$ cat config.mk
export PLATFORM = asap7
export DESIGN_NAME = ts4231_config_writer_flat
export DESIGN_NICKNAME = d
export VERILOG_FILES = /design/src/rtl/ts4231_pkg.sv /design/src/rtl/ts4231_config_writer_if.sv /design/src/rtl/ts4231_phase_timer.sv /design/src/rtl/ts4231_config_writer.sv /design/src/flat_wrapper.sv
export SDC_FILE = /design/constraint.sdc
export NUM_CORES = 1
export LEC_CHECK = 0
export BUFFER_PORTS_ARGS = -buffer_cell BUFx4_ASAP7_75t_R
export CAP_MARGIN = 25
export CORE_MARGIN = 1
export CORE_UTILIZATION = 40
export CORNER = WC
export CTS_CLUSTER_DIAMETER = 30
export DETAILED_ROUTE_END_ITERATION = 16
export SYNTH_ARGS = -nofsm -noshare
export SYNTH_HDL_FRONTEND = slang
export SYNTH_SLANG_ARGS = --single-unit
$ cat constraint.sdc
# times in ps, capacitances in fF
create_clock -name clk_96MHz -period 1070 [get_ports clk_96MHz]
set_clock_uncertainty 10 [all_clocks]
set_input_delay 267.5 -clock clk_96MHz [delete_from_list [all_inputs] [get_ports clk_96MHz]]
set_output_delay 267.5 -clock clk_96MHz [all_outputs]
set_load 1 [all_outputs]
$ cat src/rtl/ts4231_pkg.sv
// Shared TS4231 definitions: configuration word, phase timing default, sequencer
// states and the pad drive pattern associated with each state.
package ts4231_pkg;

  localparam int          TS4231_CFG_BITS    = 15;
  localparam logic [14:0] TS4231_CFG_WORD    = 15'h392B;
  localparam int          TS4231_HALF_PERIOD = 48;

  typedef enum logic [3:0] {
    ST_IDLE,
    ST_ARM,
    ST_START_D,
    ST_START_E,
    ST_W_DATA,
    ST_W_EHI,
    ST_W_ELO,
    ST_STOP_E,
    ST_STOP_D,
    ST_R_ELO,
    ST_R_EHI,
    ST_FIN
  } state_t;

  typedef struct packed {
    logic d_out;
    logic d_oe;
    logic e_out;
    logic e_oe;
    logic busy;
  } pad_drv_t;

  // Pad levels held for the whole of a state; d_bit is the word bit for write states.
  function automatic pad_drv_t state_drive(input state_t s, input logic d_bit);
    pad_drv_t p;
    p = '0;
    case (s)
      ST_ARM:     p = '{d_out: 1'b1,  d_oe: 1'b1, e_out: 1'b1, e_oe: 1'b1, busy: 1'b1};
      ST_START_D: p = '{d_out: 1'b0,  d_oe: 1'b1, e_out: 1'b1, e_oe: 1'b1, busy: 1'b1};
      ST_START_E: p = '{d_out: 1'b0,  d_oe: 1'b1, e_out: 1'b0, e_oe: 1'b1, busy: 1'b1};
      ST_W_DATA:  p = '{d_out: d_bit, d_oe: 1'b1, e_out: 1'b0, e_oe: 1'b1, busy: 1'b1};
      ST_W_EHI:   p = '{d_out: d_bit, d_oe: 1'b1, e_out: 1'b1, e_oe: 1'b1, busy: 1'b1};
      ST_W_ELO:   p = '{d_out: d_bit, d_oe: 1'b1, e_out: 1'b0, e_oe: 1'b1, busy: 1'b1};
      ST_STOP_E:  p = '{d_out: 1'b0,  d_oe: 1'b1, e_out: 1'b1, e_oe: 1'b1, busy: 1'b1};
      ST_STOP_D:  p = '{d_out: 1'b1,  d_oe: 1'b1, e_out: 1'b1, e_oe: 1'b1, busy: 1'b1};
      ST_R_ELO:   p = '{d_out: 1'b0,  d_oe: 1'b0, e_out: 1'b0, e_oe: 1'b1, busy: 1'b1};
      ST_R_EHI:   p = '{d_out: 1'b0,  d_oe: 1'b0, e_out: 1'b1, e_oe: 1'b1, busy: 1'b1};
      default:    p = '0;
    endcase
    return p;
  endfunction

endpackage

$ cat src/rtl/ts4231_config_writer_if.sv
// Control and pad bundle between the TS4231 config writer and its host/pad ring.
interface ts4231_config_writer_if #(
  parameter int N_SENSORS = 3
);
  logic                 start;
  logic [N_SENSORS-1:0] d_in;
  logic                 d_out;
  logic                 d_oe;
  logic                 e_out;
  logic                 e_oe;
  logic                 busy;
  logic                 done;
  logic [N_SENSORS-1:0] cfg_ok;

  modport master (
    output start, d_in,
    input  d_out, d_oe, e_out, e_oe, busy, done, cfg_ok
  );

  modport slave (
    input  start, d_in,
    output d_out, d_oe, e_out, e_oe, busy, done, cfg_ok
  );
endinterface

$ cat src/rtl/ts4231_phase_timer.sv
// Reloadable down-counter; o_tick is high while the count sits at zero.
module ts4231_phase_timer #(
  parameter int W = 8
) (
  input  logic         clk,
  input  logic         rst_n,
  input  logic         i_load,
  input  logic [W-1:0] i_load_val,
  output logic         o_tick
);
  logic [W-1:0] r_count;

  always_ff @(posedge clk or negedge rst_n) begin
    if (!rst_n)                r_count <= '0;
    else if (i_load)           r_count <= i_load_val;
    else if (r_count != '0)    r_count <= r_count - 1'b1;
  end

  assign o_tick = (r_count == '0);
endmodule

$ cat src/rtl/ts4231_config_writer.sv
// Bit-bangs the TS4231 config word onto the shared D/E pads, then reads it back
// from every face and reports a per-sensor match.
//   state   | meaning
//   IDLE    | pads released, waiting for start
//   ARM     | D=1 E=1 preamble
//   START_* | start condition: D falls, then E falls
//   W_*     | per bit: present D, raise E, lower E
//   STOP_*  | stop condition: E rises, then D rises
//   R_*     | D released; sensors drive D while E is high
//   FIN     | one-cycle done pulse, cfg_ok updated
module ts4231_config_writer
  import ts4231_pkg::*;
#(
  parameter int                  N_SENSORS   = 3,
  parameter int                  CFG_BITS    = TS4231_CFG_BITS,
  parameter logic [CFG_BITS-1:0] CFG_WORD    = TS4231_CFG_WORD,
  parameter int                  HALF_PERIOD = TS4231_HALF_PERIOD
) (
  input  logic                   clk_96MHz,
  input  logic                   reset_n,
  ts4231_config_writer_if.slave  bus
);
  localparam logic [3:0] BIT_MAX = 4'(CFG_BITS - 1);
  localparam logic [7:0] HP_LOAD = 8'(HALF_PERIOD - 1);

  state_t               r_state;
  logic [3:0]           r_bit;
  pad_drv_t             r_drv;
  logic                 r_done;
  logic [N_SENSORS-1:0] r_cfg_ok;
  logic [CFG_BITS-1:0]  r_shreg [N_SENSORS];

  state_t               w_next;
  logic [3:0]           w_bit_next;
  logic                 w_adv;
  logic                 w_tick;
  logic [CFG_BITS-1:0]  w_shift [N_SENSORS];

  ts4231_phase_timer #(.W(8)) u_timer (
    .clk        (clk_96MHz),
    .rst_n      (reset_n),
    .i_load     (w_adv),
    .i_load_val (HP_LOAD),
    .o_tick     (w_tick)
  );

  for (genvar g = 0; g < N_SENSORS; g++) begin : g_shift
    assign w_shift[g] = {r_shreg[g][CFG_BITS-2:0], bus.d_in[g]};
  end

  always_comb begin
    w_next     = r_state;
    w_bit_next = r_bit;
    w_adv      = 1'b0;
    case (r_state)
      ST_IDLE: begin
        if (bus.start) begin
          w_next     = ST_ARM;
          w_bit_next = BIT_MAX;
          w_adv      = 1'b1;
        end
      end
      ST_FIN: begin
        w_next = ST_IDLE;
        w_adv  = 1'b1;
      end
      default: begin
        // every timed state advances only on the last clock of its phase
        w_adv = w_tick;
        case (r_state)
          ST_ARM:     w_next = ST_START_D;
          ST_START_D: w_next = ST_START_E;
          ST_START_E: w_next = ST_W_DATA;
          ST_W_DATA:  w_next = ST_W_EHI;
          ST_W_EHI:   w_next = ST_W_ELO;
          ST_W_ELO: begin
            if (r_bit == '0) w_next = ST_STOP_E;
            else begin
              w_next     = ST_W_DATA;
              w_bit_next = r_bit - 4'd1;
            end
          end
          ST_STOP_E:  w_next = ST_STOP_D;
          ST_STOP_D: begin
            w_next     = ST_R_ELO;
            w_bit_next = BIT_MAX;
          end
          ST_R_ELO:   w_next = ST_R_EHI;
          ST_R_EHI: begin
            if (r_bit == '0) w_next = ST_FIN;
            else begin
              w_next     = ST_R_ELO;
              w_bit_next = r_bit - 4'd1;
            end
          end
          default:    w_next = ST_IDLE;
        endcase
      end
    endcase
  end

  always_ff @(posedge clk_96MHz or negedge reset_n) begin
    if (!reset_n) begin
      r_state  <= ST_IDLE;
      r_bit    <= '0;
      r_drv    <= '0;
      r_done   <= 1'b0;
      r_cfg_ok <= '0;
      for (int i = 0; i < N_SENSORS; i++) r_shreg[i] <= '0;
    end else begin
      r_done <= 1'b0;
      if (w_adv) begin
        r_state <= w_next;
        r_bit   <= w_bit_next;
        r_drv   <= state_drive(w_next, CFG_WORD[w_bit_next]);
      end
      if (r_state == ST_IDLE && bus.start) begin
        r_cfg_ok <= '0;
        for (int i = 0; i < N_SENSORS; i++) r_shreg[i] <= '0;
      end
      if (r_state == ST_R_EHI && w_tick) begin
        for (int i = 0; i < N_SENSORS; i++) r_shreg[i] <= w_shift[i];
      end
      // compare against the shift value that includes the final sample
      if (w_adv && w_next == ST_FIN) begin
        r_done <= 1'b1;
        for (int i = 0; i < N_SENSORS; i++) r_cfg_ok[i] <= (w_shift[i] == CFG_WORD);
      end
    end
  end

  assign bus.d_out  = r_drv.d_out;
  assign bus.d_oe   = r_drv.d_oe;
  assign bus.e_out  = r_drv.e_out;
  assign bus.e_oe   = r_drv.e_oe;
  assign bus.busy   = r_drv.busy;
  assign bus.done   = r_done;
  assign bus.cfg_ok = r_cfg_ok;
endmodule

$ cat src/flat_wrapper.sv
// flat-port wrapper written by rule: the top's interface ports become plain ports
module ts4231_config_writer_flat import ts4231_pkg::*;
#(
  parameter int                  N_SENSORS   = 3,
  parameter int                  CFG_BITS    = TS4231_CFG_BITS,
  parameter logic [CFG_BITS-1:0] CFG_WORD    = TS4231_CFG_WORD,
  parameter int                  HALF_PERIOD = TS4231_HALF_PERIOD
)
  (clk_96MHz, reset_n, bus_start, bus_d_in, bus_d_out, bus_d_oe, bus_e_out, bus_e_oe, bus_busy, bus_done, bus_cfg_ok);
  ts4231_config_writer_if #(.N_SENSORS(N_SENSORS)) bus_i ();
  input  logic clk_96MHz;
  input  logic reset_n;
  input wire logic [$bits(bus_i.start)-1:0] bus_start;
  input wire logic [$bits(bus_i.d_in)-1:0] bus_d_in;
  output wire logic [$bits(bus_i.d_out)-1:0] bus_d_out;
  output wire logic [$bits(bus_i.d_oe)-1:0] bus_d_oe;
  output wire logic [$bits(bus_i.e_out)-1:0] bus_e_out;
  output wire logic [$bits(bus_i.e_oe)-1:0] bus_e_oe;
  output wire logic [$bits(bus_i.busy)-1:0] bus_busy;
  output wire logic [$bits(bus_i.done)-1:0] bus_done;
  output wire logic [$bits(bus_i.cfg_ok)-1:0] bus_cfg_ok;
  assign bus_i.start = bus_start;
  assign bus_i.d_in = bus_d_in;
  assign bus_d_out = bus_i.d_out;
  assign bus_d_oe = bus_i.d_oe;
  assign bus_e_out = bus_i.e_out;
  assign bus_e_oe = bus_i.e_oe;
  assign bus_busy = bus_i.busy;
  assign bus_done = bus_i.done;
  assign bus_cfg_ok = bus_i.cfg_ok;
  ts4231_config_writer #(.N_SENSORS(N_SENSORS), .CFG_BITS(CFG_BITS), .CFG_WORD(CFG_WORD), .HALF_PERIOD(HALF_PERIOD)) u_core (.clk_96MHz(clk_96MHz), .reset_n(reset_n), .bus(bus_i));
endmodule
-- Yosys cells after proc, flatten, opt, wreduce, memory -nomap -nowiden
Memory sizes are Yosys's and may differ from the RTL's.
Index checks and enable logic that the tools add are counted.
- bits in latches: 0
- output and inout bits: 9
- word-level logic and storage cells: 76
- memories: 1
- bits in writable memories: 0
- ROM bits: 16
- register bits: 67
- input port bits: 6
- memory list (name ; words ; bits a word ; rd ports ; clocked after memory_dff ; write ports ; line ; text):
    (name not given) ; 16 ; 1 ; 1 ; 0 ; 0 ; ts4231_config_writer.sv:115 ; r_drv <= state_drive(w_next, CFG_WORD[w_bit_next]);
- div/mod/pow operators: 0
- multiply operators: 0
- bitwise gates (word level): 0
- equal/unequal tests: 25
- $lt $le $gt $ge: 1
- multiplexer cells: 20
- reduce and logical (&&, ||, !) cells: 14
- shifts and indexed selects: 0
- $add $sub $neg: 2
- operators by type and width (cell ; number):
    2-to-1 mux 44 bit ; 2
    == test 15 x 14 -> 1 bit, second input constant ; 3
    case mux 4 bit (10 select lines) ; 1
    case mux 5 bit (7 select lines) ; 1
    == test 4 x 3 -> 1 bit, second input constant ; 8
    == test 4 bit, second input constant ; 8
    case mux 4 bit (2 select lines) ; 3
    == test 4 x 2 -> 1 bit, second input constant ; 4
    2-to-1 mux 8 bit ; 2
    2-to-1 mux 4 bit ; 3
    == test 4 x 1 -> 1 bit, second input constant ; 2
    zero test 4 bit ; 2
    zero test 8 bit ; 1
    nonzero test 8 bit ; 1
    OR reduction 2 bit ; 4
    subtractor 8 x 1 -> 8 bit, second input constant ; 1
    2-to-1 mux 3 bit ; 2
    nonzero test 2 bit ; 3
    < comparator 4 x 5 -> 1 bit, second input constant ; 1
    2-to-1 mux 2 bit ; 2
    subtractor 4 x 1 -> 4 bit, second input constant ; 1
    logical AND 1 bit ; 3
    2-to-1 mux 1 bit ; 3
    case mux 1 bit (2 select lines) ; 1

-- Logic depth before layout (Yosys ltp)
Gate-level depths: netlist of run 1.
- depth in word-level cells: 7
- depth in mapped cells: 8

-- By module
Synthesis of run 1 repeated with hierarchy kept, for this count alone.
- cell total of the unflattened synthesis: 306
- area, all modules: 50.111 um2
- by module, submodules not included (module ; cells each ; seq. area each (um2) ; times used ; area each (um2)):
    ts4231_config_writer ; 262 ; 21.987 ; 1 ; 42.865
    ts4231_phase_timer ; 44 ; 3.033 ; 1 ; 7.246

-- Worst setup path after synthesis of run 1
OpenSTA, ideal clock, no wires.
- path type: input -> register
- from: input port bus_start
- to: register u_core.r_cfg_ok[2] (netlist: u_core.bus.cfg_ok[2])
- stages on the path: 6
- data required time: 1026.0 ps
- setup time: 34.0 ps
- arrival time: 524.7 ps
- path slack: 501.3 ps
- buffers on the path: 1
- cells stage by stage: AND3x1 > AO221x1 > BUFx6f > AND5x2 > AND5x2 > AO21x2
- word-level cells in the longest chain between the ends: 5
- elaborated cells on any way between the ends: 9
- classes of those cells: eq/ne (1); mux (5); reduce/logical (3)
- ends and longest elaborated chain (element ; line ; text):
    start: declaration ; flat_wrapper.sv:13 ; input wire logic [$bits(bus_i.start)-1:0] bus_start;
    2-to-1 mux 4 bit ; ts4231_config_writer.sv:57 ; if (bus.start) begin
    case mux 4 bit (2 select lines) ; ts4231_config_writer.sv:55 ; case (r_state)
    == test 4 bit ; ts4231_config_writer.sv:125 ; if (w_adv && w_next == ST_FIN) begin
    logical AND 1 bit ; ts4231_config_writer.sv:125 ;
    2-to-1 mux 3 bit / nonzero test 2 bit (equally long branches) ; -- ;
    end signal: assignment ; ts4231_config_writer.sv:108 ; r_cfg_ok <= '0;
    end signal: assignment ; ts4231_config_writer.sv:118 ; r_cfg_ok <= '0;
    end: declaration ; ts4231_config_writer.sv:30 ; logic [N_SENSORS-1:0] r_cfg_ok;
Parallel ways exist; a longest one is shown, timed or not.
A chain may end at the register's enable or synchronous reset.

-- Worst setup path in the final report of run 1
- from: register u_core.r_state[0]
- to: register u_core.r_drv (netlist bit u_core.bus.d_out)
- word-level cells in the longest chain between the ends: 7
- elaborated cells on any way between the ends: 35
- classes of those cells: eq/ne (21); mux (8); reduce/logical (5); memory (1)
- ends and longest elaborated chain (element ; line ; text):
    start: declaration ; ts4231_config_writer.sv:26 ; state_t r_state;
    start signal: assignment ; ts4231_config_writer.sv:113 ; r_state <= w_next;
    == test 4 x 3 -> 1 bit / == test 4 bit (equally long branches) ; ts4231_config_writer.sv:70 ; case (r_state)
    OR reduction 2 bit (no line) ; -- ;
    case mux 4 bit (2 select lines) ; ts4231_config_writer.sv:70 ;
    case mux 4 bit (2 select lines) ; ts4231_config_writer.sv:55 ;
    memory (16 x 1 bit) ; -- ;
    2-to-1 mux 1 bit (not written as such) ; ts4231_config_writer.sv:115 ;
    case mux 5 bit (7 select lines) ; ts4231_pkg.sv:36 ; case (s)
    end signal: assignment ; ts4231_config_writer.sv:115 ;
    end: declaration ; ts4231_config_writer.sv:28 ; pad_drv_t r_drv;
Parallel ways exist; a longest one is shown, timed or not. The select of a mux whose other input is x is not followed.

==> reports/results.tsv, run 1 <==
stage	metric	value	unit
sta	final.setup.tns	0	ps
yosys	ys_types	36	
run	drv_cap	0	
drt	routed-via-count	3439	
setup_path	r2r_start	u_core.r_state[0]	
sta	setup_viol	0	
die	num_io_pins	15	
cells_and_area	final_layout_size_suffix_gt1_share	17.0	%
placed_design	place_area	57.0	sq um
setup_path	cp_data_required_time	1120	ps
sta	fin_crit_sh	65.5	%
drt	drt_iter0_markers	101	
drt	drcViolationCount	0	
sta	maxSlewHeadroom	15.6	%
drt	drtPass1Iterations	4	
sta	finalHoldWorstSlack	69.1	ps
die	rows	41	
die	die_x	13.4	um
sta	final.min_clock_period	701	ps
placed_design	hpwl	588	um
sta	slew_viol_final	0	
yosys	synthTopCellsByCount	66 x DFFASRHQNx1, 45 x OR3x1, 43 x OAI21x1, 39 x INVx1, 22 x BUFx2	
sta	hold_viol	0	
clock_tree	cts_max_level	3	
cells_and_area	fin_nets	424	
clock_tree	cts_sinks	66	
cells_and_area	finalInstanceArea	58.7	sq um
yosys	yosys_register_bits	66	
placed_design	io_buffer_count	14	
setup_path	worstSetupPathType	flip-flop to flip-flop	
hold_path	min_path_type	flip-flop to flip-flop	
yosys	synth.area.top_cells	DFFASRHQNx1 48%, OAI21x1 9.7%, OR3x1 7.6%, INVx1 3.3%, OA21x2 3.1%	
clock_tree	clk_latency	91	ps
cells_and_area	fillers	659	
yosys	yosysWarnings	1	
power	cellPowerDensity	1530	nW/um^2
clock_tree	cts_tree	built	
sta	max_slew.worst_pin.slew	270	ps
setup_path	startpoint_type	flip-flop	
die	fp.dieH	13.4	um
sta	clock.fmax	1430	MHz
power	leakagePower	642	nW
die	die_area	179	sq um
cells_and_area	multi_input_comb_area	23.3	sq um
die	coreArea	126	sq um
clock_tree	cts_hold_buf	0	
cells_and_area	num_antenna_cells	0	
drt	via_per_inst	6.81	
setup_path	worstSetupEndpointType	flip-flop	
yosys	synth.most_common_cell	DFFASRHQNx1	
clock_tree	cts_max_path_buffers	2	
sta	rsz0062_at_grt	no	
yosys	synthDominantCellAreaShare	48.2	%
cells_and_area	ff_latch_area	25.0	sq um
global_routing	first_global_vias	3228	
yosys	netlist_instances	348	
yosys	yosysTopAreaCell	DFFASRHQNx1	
setup_path	startpoint	u_core.r_state[0]	
hold_path	min_from	u_core.r_shreg[33]	
run_status	status	finished clean	
clock_tree	clk_pin_slew	32	ps
clock_tree	cts_setup_buffers	0	
yosys	ys_seq_area_share	48.2	%
clock_tree	post_cts_resized	0	
global_routing	grt_pass1_wl	1550	um
cells_and_area	syn2layout_area_growth	13.1	%
setup_path	critical_path_peak_fanout	46	
power	ir_worst_vdd	0.570	mV
drt	ant_nets	0	
die	initial_core_util	41.4	%
yosys	synth_area	51.9	sq um
yosys	postSynthAreaPerCell	0.149	sq um
drt	drt_wl_total	910	um
global_routing	grt.total_usage	6.65	%
drt	wl_per_cell	1.80	um
clock_tree	root_buffer	BUFx4	
global_routing	grt_max_degree	67	
clock_tree	cts_buffers	9	
setup_path	cp.arrival	751	ps
global_routing	grt_overflow_total	0	
placed_design	gp_congestion	0.514	
yosys	synth-main-ff-cell	DFFASRHQNx1	
yosys	async_flop_share	100	%
kinds of logic (layout without fill, tap and decap cells):
logic type | Yosys count | count (layout) | share of synthesized area (%)
AO/OA/AOI/OAI | 97 | 97 | 21.5
flip-flops | 66 | 66 | 48.2
other | 1 | 66 | 0.0842
AND/OR/NAND/NOR | 117 | 117 | 22.1
buffers and inverters | 63 | 73 | 6.93
XOR/XNOR | 4 | 4 | 1.23
sequential cells by signal (all words and copies together), names as in the netlist:
signal and count:
u_core.bus.d_out 1, u_core.bus.busy 1, u_core.bus.done 1, u_core.r_shreg 42, u_core.r_state 4, u_core.bus.d_oe 1
u_core.u_timer.r_count 8, u_core.r_bit 4, u_core.bus.cfg_ok 3, u_core.bus.e_out 1
where the power goes:
group / switching (mW) / internal [mW]
sequential: 0.0000644 / 0.0457
combinational: 0.00258 / 0.000417
clock: 0.0204 / 0.0204
total: 0.0230 / 0.0665
layout by cell type (no fill, tap or decap), types with 3 or more instances in the layout:
cell type,synthesis,layout
AND2x2,5,5
AND3x1,10,10
AND4x1,12,12
AO21x1,15,15
AO221x1,5,5
AOI21x1,3,3
AOI22x1,3,3
BUFx2,22,5
BUFx4,0,23
DFFASRHQNx1,66,66
INVx1,39,39
NAND2x1,15,15
NAND3x1,3,3
NOR2x1,9,9
OA211x2,4,4
OA21x2,16,16
OAI21x1,43,43
OR3x1,45,45
OR4x1,6,6
OR5x1,3,3
TIEHIx1,1,66
final cells by class:
type,instances,area share (%)
Clock buffer,13,2.51
Clock inverter,3,0.422
Inverter,39,2.90
Multi-Input combinational cell,218,39.6
Sequential cell,66,42.6
Tap cell,82,4.07
Tie cell,66,4.91
Timing Repair Buffer,18,2.95
layer usage:
metal	track usage [%]	vias to the layer above	wire length, um
M2	15.2	1992	371
M6	0	0	0
M1	-	1299	-
M7	0	-	0
M5	1.42	0	17
M3	13.4	129	464
M4	2.47	19	56
path summary, 6_finish.rpt:
check | end | slack [ps] | cells after the start
setup reg to reg | u_core.bus.d_out | 369 | 7
hold / removal | u_core.r_shreg[34] | 69 | 1
setup / recovery | u_core.bus.d_out | 369 | 7
min in group asynchronous | u_core.bus.e_out | 202 | 1
hold reg to reg | u_core.r_shreg[34] | 69 | 1
max in group asynchronous | u_core.r_bit[1] | 763 | 1
stage by stage:
step / setup WS (ps) / util (%) / power [mW] / cells
floorplan: 501 / - / 0.0491 / 413
CTS: 367 / 46.8 / 0.0911 / 505
finish: 369 / 46.8 / 0.0901 / 505
global placement: 333 / 45.4 / 0.0507 / 489
global route: 337 / 46.8 / 0.0934 / 505
detailed placement: 323 / 45.4 / 0.0507 / 489
worst max-delay path: stages (launching register included):
cell and delay, ps:
DFFASRHQNx1 170, AND3x1 86, AND3x1 54, BUFx2 130, INVx1 58, OA211x2 83, NAND3x1 26, AND4x1 46
(Power assumes the default switching activity.)
==> inputs of run 2 (changes only) <==
clock period = 610 ps   (was 1070 ps; I/O delays follow)
==> run 2 against run 1 <==
  * Wire length increased by 3.1%
  * Sequential power increased by 75%
  * Flip-flop and latch count unchanged
  * Global-route usage increased by 0.11 points
  * Sequential share of layout area decreased by 0.99 points
==> reports/results.tsv, run 2 (synthesis results as in run 1) <==
stage	metric	value	unit	change
clock_tree	clk_latency	92	ps	about the same
cells_and_area	regMostFlops	u_core.r_shreg		
placed_design	place_area	58.3	sq um	+2.3%
drt	drcViolationCount	0		unchanged
power	leakagePower	680	nW	+5.8%
run_status	status	finished clean		
setup_path	r2r_start	u_core.r_state[3]		
drt	drtPass1Iterations	4		unchanged
sta	hold_viol	0		unchanged
sta	setup_viol	0		unchanged
setup_path	worstSetupPathType	flip-flop to flip-flop		
placed_design	dp_slack	68.0	ps	-255 ps
global_routing	first_global_vias	3273		+1.4%
sta	slew_viol_final	0		unchanged
cells_and_area	top_regs	u_core.r_shreg x42, u_core.u_timer.r_count x8		
drt	routed-via-count	3556		+3.4%
power	ir_worst_vdd	0.876	mV	+53%
power	cellPowerDensity	2680	nW/um^2	+74%
drt	drt_iter0_markers	152		+50%
die	initial_core_util	41.4	%	unchanged
die	coreArea	126	sq um	unchanged
setup_path	worstSetupEndpointType	flip-flop		
cells_and_area	final_layout_size_suffix_gt1_share	20.2	%	+3.2 points
clock_tree	cts_max_path_buffers	2		unchanged
die	rows	41		unchanged
die	die_x	13.4	um	unchanged
drt	ant_nets	0		unchanged
cells_and_area	finalInstanceArea	60.1	sq um	+2.4%
sta	finalHoldWorstSlack	68.9	ps	-0.156 ps
setup_path	startpoint	u_core.r_state[3]		
global_routing	grt_overflow_total	0		unchanged
clock_tree	clk_pin_slew	34	ps	+2 ps
global_routing	grt_max_degree	67		unchanged
cells_and_area	fin_nets	441		+4.0%
setup_path	critical_path_peak_fanout	9		-80%
hold_path	min_path_type	flip-flop to flip-flop		
sta	final.setup.tns	0	ps	unchanged
placed_design	io_buffer_count	14		unchanged
die	die_area	179	sq um	unchanged
global_routing	grt.total_usage	6.76	%	+0.11 points
hold_path	min_from	u_core.r_shreg[35]		
setup_path	cp.arrival	600	ps	-152 ps
placed_design	gp_congestion	0.513		-0.14%
run	drv_cap	0		unchanged
sta	clock.fmax	1830	MHz	+29%
global_routing	grt_pass1_wl	1550	um	about the same
sta	max_slew.worst_pin.slew	242	ps	-27.8 ps
setup_path	startpoint_type	flip-flop		
sta	setup_slack	64.7	ps	-304 ps
clock_tree	cts_setup_buffers	0		unchanged
cells_and_area	num_antenna_cells	0		unchanged
drt	wl_per_cell	1.80	um	-0.28%
sta	maxSlewHeadroom	24.3	%	+8.7 points
cells_and_area	fillers	649		-1.5%
clock_tree	cts_max_level	3		unchanged
clock_tree	cts_sinks	66		unchanged
sta	final.min_clock_period	545	ps	-156 ps
drt	drt_wl_total	938	um	+3.1%
setup_path	cp_data_required_time	664	ps	-456 ps
sta	fin_crit_sh	89.4	%	+24 points
placed_design	hpwl	642	um	+9.1%
clock_tree	cts_hold_buf	0		unchanged
cells_and_area	syn2layout_area_growth	15.8	%	
clock_tree	post_cts_resized	0		unchanged
sta	rsz0062_at_grt	no		
cells_and_area	mostFrequentLayoutCells	66 x DFFASRHQNx1, 66 x TIEHIx1, 45 x OR3x1, 43 x OAI21x1, 39 x INVx1		
drt	via_per_inst	6.81		about the same
die	num_io_pins	15		unchanged
placed_design	dp.cells	506		+3.5%
cells_and_area	final_cells	522		+3.4%
clock_tree	root_buffer	BUFx4		
clock_tree	cts_tree	built		
cells_and_area	largest_register_ff_count	42		unchanged
die	fp.dieH	13.4	um	unchanged
clock_tree	cts_buffers	9		unchanged
## run 2: changes by cell type in the layout (fill, tap and decap cells not counted), sizes merged
cell / delta
BUF: +17
## run 2: per-layer routing
metal	vias up	global-route usage, %	routed length, um
M6	0	0	0
M5	0	2.59	24
M1	1333	-	-
M2	2032	16.1	387
M4	23	1.60	61
M3	168	13.0	464
M7	-	0	0
## run 2: final timing paths
path                       cells past startpoint              endpoint  slack (ps)
min reg2reg                                    1    u_core.r_shreg[36]          69
min in group asynchronous                      1     u_core.r_state[0]          94
max reg2reg                                    7      u_core.bus.d_out          65
max                                            7      u_core.bus.d_out          65
max in group asynchronous                      1  u_core.bus.cfg_ok[2]         429
min                                            1    u_core.r_shreg[36]          69
## run 2: cell type report
type	count	area (sq um)	share of cell area, %
tie cells	66	2.89	4.80
multi-input cells	218	23.3	38.7
repair buffers	35	3.06	5.09
flip-flops and latches	66	25.0	41.6
clock buffers	13	1.55	2.57
inverters	39	1.71	2.84
clock inverters	3	0.248	0.412
well taps	82	2.39	3.98
## run 2: critical path: stages (launching register included)
cell and delay (ps):
DFFASRHQNx1 129, INVx1 74, AND2x2 59, AO221x1 59
BUFx2 49, OA211x2 68, NAND3x1 25, AND4x1 45
## run 2: power by group
group	switching, mW	internal, mW
combinational	0.00456	0.000732
sequential	0.000106	0.0801
clock	0.0370	0.0377
## run 2: stage by stage
| step | power, mW | utilization, % |
|---|---|---|
| global route | 0.166 | 47.9 |
| floorplan | 0.0856 | - |
| detailed placement | 0.0885 | 46.5 |
| CTS | 0.162 | 47.9 |
| global placement | 0.0885 | 46.5 |
| finish | 0.161 | 47.9 |
